**src/rtl/error_check.sv**
```systemverilog
// error_check: UART receive-path frame checker.
// Compares the received start, stop and parity bits against the de-serialised
// data word and registers a 3-bit error vector {stop, start, parity} on every
// clock edge where the receiver reports a completed frame.
// Optional build macro ERR_STICKY_EN: when defined, error bits accumulate
// across frames and clear only on reset; otherwise each qualified edge
// overwrites the vector with the current frame's result.
// PARITY_EN=0 removes the parity logic and ties error_flag[0] to 0.
module error_check #(
  parameter int DATA_BITS = 8,
  parameter bit PARITY_EN = 1'b1
) (
  input  logic                 clk,
  input  logic                 reset,
  input  logic                 recieved_flag,
  input  logic                 parity_bit,
  input  logic                 start_bit,
  input  logic                 stop_bit,
  input  logic [1:0]           parity_type,
  input  logic [DATA_BITS-1:0] raw_data,
  output logic [2:0]           error_flag
);

  localparam logic [1:0] PAR_ODD  = 2'b01;
  localparam logic [1:0] PAR_EVEN = 2'b10;

  logic       start_err;
  logic       stop_err;
  logic       par_err;
  logic [2:0] new_errors;

  // Framing errors: a legal start bit is 0, a legal stop bit is 1.
  assign start_err  = (start_bit != 1'b0);
  assign stop_err   = (stop_bit  != 1'b1);
  assign new_errors = {stop_err, start_err, par_err};

  generate
    if (PARITY_EN) begin : g_parity
      // XOR chain across the data word; the final tap is the data parity.
      logic [DATA_BITS:0] xor_chain;
      logic               data_parity;

      assign xor_chain[0] = 1'b0;
      for (genvar gi = 0; gi < DATA_BITS; gi++) begin : g_xor
        assign xor_chain[gi+1] = xor_chain[gi] ^ raw_data[gi];
      end
      assign data_parity = xor_chain[DATA_BITS];

      // Select the parity rule; codes 00, 11 and any unknown value mean no parity.
      always_comb begin
        par_err = 1'b0;
        case (parity_type)
          PAR_EVEN: par_err = parity_bit ^ data_parity;
          PAR_ODD:  par_err = parity_bit ^ ~data_parity;
          default:  par_err = 1'b0;
        endcase
      end
    end else begin : g_no_parity
      // Parity inputs are intentionally ignored in this build.
      logic unused_parity_inputs;
      assign unused_parity_inputs = ^{parity_bit, parity_type, raw_data};
      assign par_err = 1'b0;
    end
  endgenerate

  // Error vector register: cleared asynchronously, updated only on completed frames.
  always_ff @(posedge clk or posedge reset) begin
    if (reset) begin
      error_flag <= 3'b000;
    end else if (recieved_flag) begin
`ifdef ERR_STICKY_EN
      error_flag <= error_flag | new_errors;
`else
      error_flag <= new_errors;
`endif
    end
  end

endmodule

```
**config.mk**
```make
export PLATFORM = asap7
export DESIGN_NAME = error_check
export DESIGN_NICKNAME = d
export VERILOG_FILES = /design/src/rtl/error_check.sv
export SDC_FILE = /design/constraint.sdc
export NUM_CORES = 1
export LEC_CHECK = 0
export BUFFER_PORTS_ARGS = -buffer_cell BUFx3_ASAP7_75t_R
export CAP_MARGIN = 5
export CORE_MARGIN = 1
export CORE_UTILIZATION = 25
export CORNER = BC
export CTS_CLUSTER_DIAMETER = 50
export DETAILED_ROUTE_END_ITERATION = 6
export GPL_TIMING_DRIVEN = 0
export PLACE_DENSITY = 0.56
export SLEW_MARGIN = 0
export SYNTH_ARGS = -nofsm -noshare
export SYNTH_HDL_FRONTEND = slang
export SYNTH_SLANG_ARGS = --single-unit
```
**constraint.sdc**
```tcl
# times in ps, capacitances in fF
create_clock -name clk -period 340 [get_ports clk]
set_input_delay 17 -clock clk [delete_from_list [all_inputs] [get_ports clk]]
set_output_delay 17 -clock clk [all_outputs]
set_load 1 [all_outputs]
```
==> results of run 1 <==
## Yosys cell counts (all sizes together)
cell type  number  area, um^2
OR2             1      0.0875
OA21            4       0.408
INV             7       0.306
XNOR2           7        1.15
NAND2           4       0.350
TIEHI           1      0.0437
DFFASRHQN       3        1.14
AO21            1      0.0875
AND4            1       0.117
XOR2            1       0.160
NAND3           2       0.321
## power breakdown
| part | total (mW) | internal [mW] | switching, mW |
|---|---|---|---|
| logic | 0.0326 | 0.0198 | 0.0128 |
| clock network | 0.0219 | 0.0153 | 0.00660 |
| registers | 0.0159 | 0.0152 | 0.000679 |
| total | 0.0704 | 0.0504 | 0.0200 |
## final cells by class
class                           count  area [um^2]  area share
Sequential cell                     3         1.14       0.162
Tap cell                           28        0.816       0.116
Clock buffer                        4        0.292      0.0416
Timing Repair Buffer               19         1.65       0.235
Multi-Input combinational cell     21         2.68       0.383
Tie cell                            3        0.131      0.0187
Inverter                            7        0.306      0.0437
## critical path, stage by stage
cell	delay [ps]
BUFx3	10
XNOR2x2	25
XNOR2x1	17
XNOR2x1	22
NAND3x1	12
AND4x2	26
## cells by family (layout without fill, tap and decap cells)
group,Yosys count,count (layout),synth area share
other,1,3,0.0105
buffers and inverters,7,30,0.0734
XOR/XNOR,8,8,0.315
AND/OR/NAND/NOR,8,8,0.210
AO/OA/AOI/OAI,5,5,0.119
flip-flops,3,3,0.273
## timing repair
action | in CTS | in global routing
hold buffers | 1 | 0
setup endpoints to repair | 0 | 0
hold endpoints to repair | 3 | 0
## layer usage
layer / vias up / share of wire / GRT usage
M1: 141 / - / -
M2: 144 / 0.34 / 0.0399
M3: 21 / 0.32 / 0.0462
M4: 12 / 0.17 / 0.0295
M5: 0 / 0.15 / 0.0388
M6: 0 / 0 / 0
M7: - / 0 / 0
## how the worst min path moves through the flow
stage	to	cells after the start	from	slack (ps)
global route	error_flag[0]$_DFFE_PP0P_	3	reset	3
floorplan	error_flag[0]$_DFFE_PP0P_	1	reset	8
finish	error_flag[0]$_DFFE_PP0P_	3	reset	4
CTS	error_flag[0]$_DFFE_PP0P_	3	reset	4
detailed placement	error_flag[0]$_DFFE_PP0P_	2	reset	22
global placement	error_flag[0]$_DFFE_PP0P_	2	reset	22
## stage by stage
step | util | hold slack, ps | std cells | instance area, um^2
floorplan | - | 7.72 | 34 | 4.26
global placement | 0.434 | 22.1 | 80 | 6.65
detailed placement | 0.434 | 22.4 | 80 | 6.65
CTS | 0.458 | 3.89 | 85 | 7.01
global route | 0.458 | 3.48 | 85 | 7.01
finish | 0.458 | 3.75 | 85 | 7.01
==> flow_summary.json, run 1 <==
{
  "io_pins": 19,
  "regToRegSetupSlack_ps": 240,
  "yosysUniqueCellTypes": 12,
  "num_rows": 14,
  "globalRouteTotalUtil": 0.0301,
  "clock_latency_ps": 25,
  "drive_gt1_frac": 0.614,
  "p_leak_nw": 4.17,
  "nFillCells": 87,
  "clkSinkCount": 3,
  "top_register": "error_flag",
  "largest_register_ff_count": 3,
  "final_common_cell": "BUFx3",
  "diodes": 0,
  "setup_ws_ps": 221,
  "synth_area_per_cell_um2": 0.130,
  "ys_warn_count": 1,
  "clock_tree.root_cell": "BUFx2",
  "die_h_um": 6.08,
  "rr_worst_depth": 3,
  "ys_ff_latch": 3,
  "reg2reg_to": "error_flag[0]$_DFFE_PP0P_",
  "fmax_mhz": 8420,
  "r2r_start": "error_flag[0]$_DFFE_PP0P_",
  "final_antenna_net_count": 0,
  "place_ws_ps": 196,
  "die_x_um": 6.08,
  "drt_iter0_drc": 2,
  "hold_path_class": "primary input to async pin",
  "core_um2": 15.3,
  "routedWlPerCell_um": 0.835,
  "fp.dieArea_um2": 37.0,
  "cts_resized": 0,
  "total_power_mw": 0.0704,
  "reg_top3": "error_flag: 3 flops",
  "cp.required_ps": 350,
  "cts_made_buffers": 3,
  "dp_hpwl_um": 67.9,
  "postCtsSetupBuffers": 0,
  "p_per_area_nw_per_um2": 10000,
  "start_kind": "primary input",
  "clockBufferDepth": 2,
  "post-route-period-util": 0.350,
  "setup_tns_ps": 0,
  "cp_max_fo": 3,
  "routed_via_density": 3.74,
  "report.final.slew_viol_count": 0,
  "grt_overflow": 0,
  "arrival_ps": 129,
  "nets": 74,
  "synth_cells": 32,
  "drt-m2-wl_um": 24,
  "fin_crit_ps": 119,
  "peakVddDrop_mv": 1.86,
  "crit_end": "error_flag[0]$_DFFE_PP0P_",
  "dr_wl_m3_um": 23,
  "synth.cell_area_um2": 4.17,
  "end_kind": "flip-flop",
  "gp_congestion": 0.458,
  "layout_common_cells": "BUFx3 (18), INVx1 (7), XNOR2x2 (5), BUFx2 (5)",
  "port_buffers": 18,
  "crit_type": "primary input to flip-flop",
  "rsz0062_at_grt": "no",
  "m4WireLength_um": 12,
  "ys_seq_area_frac": 0.273,
  "grt_pass1_wl_um": 127,
  "finalHoldViolCount": 0,
  "max_slew.worst_pin.slew_ps": 28.3,
  "clock_skew_ps": 0,
  "first_pass_iters": 2,
  "wirelength_um": 71,
  "status": "completed",
  "grt_pass1_vias": 367,
  "cts_tree": "done",
  "setup_viol": 0,
  "grt_start_max_net_pins": 8,
  "maxCapViolCount": 0,
  "relSlewSlack": 0.912,
  "path_clk_slew_ps": 7,
  "area.growth.synth_to_final_pct": 68.2,
  "startpoint": "raw_data[6]",
  "cts_max_level": 1,
  "drc": 0,
  "start_util": 0.272,
  "dr_total_vias": 318
}
Note: power is estimated with default switching activity, not from simulation.
==> run 2: changes to the inputs <==
==> constraint.sdc (replaced) <==
# times in ps, capacitances in fF
create_clock -name clk -period 114 [get_ports clk]
set_input_delay 5.7 -clock clk [delete_from_list [all_inputs] [get_ports clk]]
set_output_delay 5.7 -clock clk [all_outputs]
set_load 1 [all_outputs]
==> run 2 against run 1 <==
  * Sequential share of layout area fell by 0.33 points
  * Core utilization up 0.95 points
  * Non-clock buffer count increased by 2
  * Die area unchanged
  * Global-route usage is essentially flat
  * Clock power grew to 3.0 times the previous value
  * Cell count up 2.4%
==> flow_summary.json, run 2 (same netlist as run 1, synthesis figures left out) <==
{
  "fmax_mhz": 9400,
  "setup_ws_ps": 7.66,
  "status": "completed",
  "drt_iter0_drc": 0,
  "cts_max_level": 1,
  "post-route-period-util": 0.933,
  "area.growth.synth_to_final_pct": 71.7,
  "clock_skew_ps": 0,
  "final_area_um2": 7.16,
  "start_util": 0.272,
  "finalHoldViolCount": 0,
  "drive_gt1_frac": 0.627,
  "diodes": 0,
  "final_cells": 87,
  "clockBufferDepth": 2,
  "clock_latency_ps": 25,
  "rsz0062_at_grt": "no",
  "drc": 0,
  "grt_start_max_net_pins": 8,
  "final_antenna_net_count": 0,
  "gp_congestion": 0.458,
  "end_kind": "flip-flop",
  "place_ws_ps": -17.7,
  "reg_top3": "error_flag: 3 flops",
  "start_kind": "primary input",
  "routed_via_density": 3.98,
  "hold_path_class": "primary input to flip-flop",
  "p_leak_nw": 4.26,
  "fp.dieArea_um2": 37.0,
  "core_um2": 15.3,
  "max_slew.worst_pin.slew_ps": 28.2,
  "dr_total_vias": 346,
  "cp.required_ps": 125,
  "largest_register_ff_count": 3,
  "path_clk_slew_ps": 7,
  "relSlewSlack": 0.912,
  "dp_hpwl_um": 66.2,
  "num_rows": 14,
  "startpoint": "raw_data[6]",
  "fin_crit_ps": 106,
  "grt_overflow": 0,
  "grt_pass1_wl_um": 131,
  "peakVddDrop_mv": 4.81,
  "clkSinkCount": 3,
  "arrival_ps": 117,
  "io_pins": 19,
  "globalRouteTotalUtil": 0.0301,
  "first_pass_iters": 1,
  "final_common_cell": "BUFx3",
  "postCtsSetupBuffers": 0,
  "postPlaceCellArea_um2": 6.65,
  "maxCapViolCount": 0,
  "wirelength_um": 72,
  "routedWlPerCell_um": 0.828,
  "total_power_mw": 0.212,
  "nFillCells": 82,
  "report.final.slew_viol_count": 0,
  "grt_pass1_vias": 394,
  "cp_max_fo": 3,
  "layout_common_cells": "BUFx3 (18), INVx1 (7), BUFx2 (7)",
  "crit_type": "primary input to flip-flop",
  "cts_tree": "done",
  "nets": 76,
  "place_inst": 80,
  "port_buffers": 18,
  "min-delay-start": "start_bit",
  "setup_tns_ps": 0,
  "die_h_um": 6.08,
  "top_register": "error_flag",
  "clock_tree.root_cell": "BUFx2",
  "r2r_start": "error_flag[0]$_DFFE_PP0P_",
  "cts_made_buffers": 3,
  "setup_viol": 0,
  "die_x_um": 6.08,
  "p_per_area_nw_per_um2": 29700
}
-- run 2: cell types whose count changed in the layout (fill, tap and decap cells not counted), sizes merged --
cell  delta
BUF      +2
-- run 2: layout make-up --
cell class	instances	area, um^2	area share
multi-input combinational	21	2.68	0.375
timing repair buffer	21	1.79	0.251
sequential	3	1.14	0.159
tap	28	0.816	0.114
inverter	7	0.306	0.0428
clock buffer	4	0.292	0.0407
tie	3	0.131	0.0183
-- run 2: metrics by stage --
step / util / hold slack (ps)
6_report: 0.468 / 0.271
5_1_grt: 0.468 / 0.260
4_1_cts: 0.468 / 0.239
3_5_place_dp: 0.434 / 10.5
3_3_place_gp: 0.434 / 10.8
2_1_floorplan: - / -3.58
-- run 2: report_power, final --
group	total [mW]	switching, mW	internal (mW)
clock	0.0661	0.0204	0.0457
sequential	0.0474	0.00209	0.0453
combinational	0.0987	0.0386	0.0601
-- run 2: worst paths after layout --
path	to	slack, ps	cells after the start
max reg2reg	error_flag[0]$_DFFE_PP0P_	13	3
max	error_flag[0]$_DFFE_PP0P_	8	6
min	error_flag[1]$_DFFE_PP0P_	0.3	4
min in group asynchronous	error_flag[2]$_DFFE_PP0P_	4	4
min reg2reg	error_flag[2]$_DFFE_PP0P_	49	2
max in group asynchronous	error_flag[1]$_DFFE_PP0P_	99	4
-- run 2: layer usage --
metal	vias to the layer above	routed length, um	global-route usage	part of all wire
M1	145	-	-	-
M2	162	21	0.0453	0.29
M3	27	28	0.0508	0.39
M4	12	13	0.0260	0.18
M5	0	8	0.0303	0.11
M6	0	0	0	0
M7	-	0	0	0
-- run 2: critical path: stages --
cell and delay (ps):
BUFx3 10, XNOR2x2 25, XNOR2x1 17, XNOR2x1 22
NAND3x1 12, AND4x2 26
-- run 2: what timing repair did --
item | CTS | global route
endpoints found under the hold margin | 4 | 0
hold buffers | 3 | 0
resized for setup | 0 | 0
==> run 3: changes to the inputs <==
--- a/config.mk
+++ b/config.mk
@@ -10,6 +10,7 @@
 export CORE_MARGIN = 1
 export CORE_UTILIZATION = 25
 export CORNER = BC
+export CTS_BUF_LIST = BUFx16f_ASAP7_75t_R
 export CTS_CLUSTER_DIAMETER = 50
 export DETAILED_ROUTE_END_ITERATION = 6
 export GPL_TIMING_DRIVEN = 0
==> run 3 against run 2 <==
  * Cell area grew 14%
  * Maximum frequency up 0.69%
  * Sequential cell count unchanged
  * Core utilization grew 6.6 points
  * Non-clock buffer count rose by 4
  * Cell count up 4.6%
  * Register-to-register slack about the same
  * Global-route usage increased by 0.10 points
  * Setup slack better by 0.73 ps
  * Hold slack gained 4.0 ps
  * Largest power group is now clock
  * Sequential share of layout area fell by 2.0 points
  * Power grew 100%
==> flow_summary.json, run 3 (same netlist as run 1, synthesis figures left out) <==
{
  "status": "completed",
  "clock_latency_ps": 26,
  "routed_via_density": 3.81,
  "post-route-period-util": 0.926,
  "clockBufferDepth": 2,
  "total_power_mw": 0.434,
  "fp.dieArea_um2": 37.0,
  "path_cells": "BUFx3 -> XNOR2x2 -> XNOR2x1 -> XNOR2x1 -> NAND3x1 -> AND4x2",
  "first_pass_iters": 2,
  "slowest_delay_ps": 26,
  "area.growth.synth_to_final_pct": 95.8,
  "largest_register_ff_count": 3,
  "cts_made_buffers": 3,
  "cts_max_level": 1,
  "timing.critical_path.mode_cell": "XNOR2x1",
  "grt_pass1_vias": 391,
  "cp_max_fo": 3,
  "dp_hpwl_um": 66.2,
  "postCtsSetupBuffers": 0,
  "drc": 0,
  "cp.required_ps": 125,
  "grt_pass1_wl_um": 135,
  "core_um2": 15.3,
  "place_inst": 80,
  "reg_top3": "error_flag: 3 flops",
  "hold_path_class": "primary input to async pin",
  "end_kind": "flip-flop",
  "diodes": 0,
  "relSlewSlack": 0.912,
  "final_area_um2": 8.16,
  "crit_type": "primary input to flip-flop",
  "layout_common_cells": "BUFx3 (18), INVx1 (8), BUFx2 (7)",
  "rr_worst_depth": 3,
  "drt-m2-wl_um": 24,
  "p_leak_nw": 5.28,
  "arrival_ps": 117,
  "drive_gt1_frac": 0.635,
  "gp_congestion": 0.458,
  "max_slew.worst_pin.slew_ps": 28.2,
  "setup_viol": 0,
  "crit_buf_inv": 1,
  "post-route-util": 0.533,
  "die_x_um": 6.08,
  "grt_start_max_net_pins": 8,
  "cts_resized": 0,
  "nets": 80,
  "r2r_start": "error_flag[0]$_DFFE_PP0P_",
  "postPlaceCellArea_um2": 6.65,
  "fin_crit_ps": 106,
  "regToRegSetupSlack_ps": 13,
  "path_delay_family": "XOR/XNOR gates",
  "port_buffers": 18,
  "path_clk_slew_ps": 5,
  "multiInputGateArea_um2": 2.68,
  "clkSinkCount": 3,
  "drt_iter0_drc": 1,
  "nFillCells": 80,
  "start_util": 0.272,
  "final_common_cell": "BUFx3",
  "globalRouteTotalUtil": 0.0311,
  "io_pins": 19,
  "rsz0062_at_grt": "no",
  "m4WireLength_um": 12,
  "final_antenna_net_count": 0,
  "p_per_area_nw_per_um2": 53100,
  "cp_slowest_cell": "AND4x2",
  "clock_tree.root_cell": "BUFx16f",
  "die_h_um": 6.08,
  "fmax_mhz": 9470,
  "regArea_um2": 1.14,
  "maxCapViolCount": 0,
  "clock_skew_ps": 0,
  "dr_total_vias": 347,
  "report.final.slew_viol_count": 0,
  "dr_wl_m3_um": 29,
  "wirelength_um": 75,
  "grt_overflow": 0,
  "routedWlPerCell_um": 0.824,
  "finalHoldViolCount": 0,
  "reg2reg_to": "error_flag[0]$_DFFE_PP0P_",
  "num_rows": 14,
  "cts_tree": "done",
  "top_register": "error_flag",
  "final_cells": 91,
  "start_kind": "primary input",
  "peakVddDrop_mv": 14.5
}
## run 3: how the worst max path moves through the flow
stage                 from                   endpoint  slack, ps  cells past startpoint
5_1_grt        raw_data[2]  error_flag[0]$_DFFE_PP0P_          6                      6
6_report       raw_data[6]  error_flag[0]$_DFFE_PP0P_          8                      6
3_3_place_gp   raw_data[6]  error_flag[0]$_DFFE_PP0P_        -18                      6
2_1_floorplan  raw_data[6]  error_flag[0]$_DFFE_PP0P_         -5                      5
4_1_cts        raw_data[6]  error_flag[0]$_DFFE_PP0P_          9                      6
3_5_place_dp   raw_data[6]  error_flag[0]$_DFFE_PP0P_        -18                      6
## run 3: tightest hold or removal path, stage by stage
cell	delay (ps)
BUFx2	11
BUFx3	11
BUFx2	12
INVx1	9
## run 3: metal layers
metal / vias up / track usage / share of wire
M3: 24 / 0.0526 / 0.39
M5: 0 / 0.0303 / 0.12
M2: 160 / 0.0516 / 0.32
M6: 0 / 0 / 0
M1: 152 / - / -
M7: - / 0 / 0
M4: 11 / 0.0224 / 0.16
## run 3: metrics by stage
| step | hold slack [ps] | setup TNS (ps) | setup WS, ps |
|---|---|---|---|
| CTS | 4.75 | 0 | 8.58 |
| global route | 5.35 | 0 | 6.39 |
| floorplan | -3.58 | -4.54 | -4.54 |
| detailed placement | 10.5 | -17.7 | -17.7 |
| finish | 4.26 | 0 | 8.39 |
| global placement | 10.8 | -18.2 | -18.2 |
## run 3: timing repair
action                                 CTS  global route
endpoints found under the hold margin    5             0
setup endpoints to repair                0             0
hold buffers                             7             0
## run 3: power breakdown
| group | switching [mW] | internal [mW] | total [mW] | leakage [nW] |
|---|---|---|---|---|
| sequential | 0.00208 | 0.0455 | 0.0476 | 0.364 |
| combinational | 0.0397 | 0.0633 | 0.103 | 3.92 |
| clock | 0.0429 | 0.240 | 0.283 | 0.995 |
## run 3: layout make-up
class                           instances  share of cell area
Tie cell                                3              0.0161
Sequential cell                         3               0.139
Inverter                                7              0.0375
Clock buffer                            3               0.118
Tap cell                               28               0.100
Timing Repair Buffer                   25               0.255
Clock inverter                          1             0.00536
Multi-Input combinational cell         21               0.329
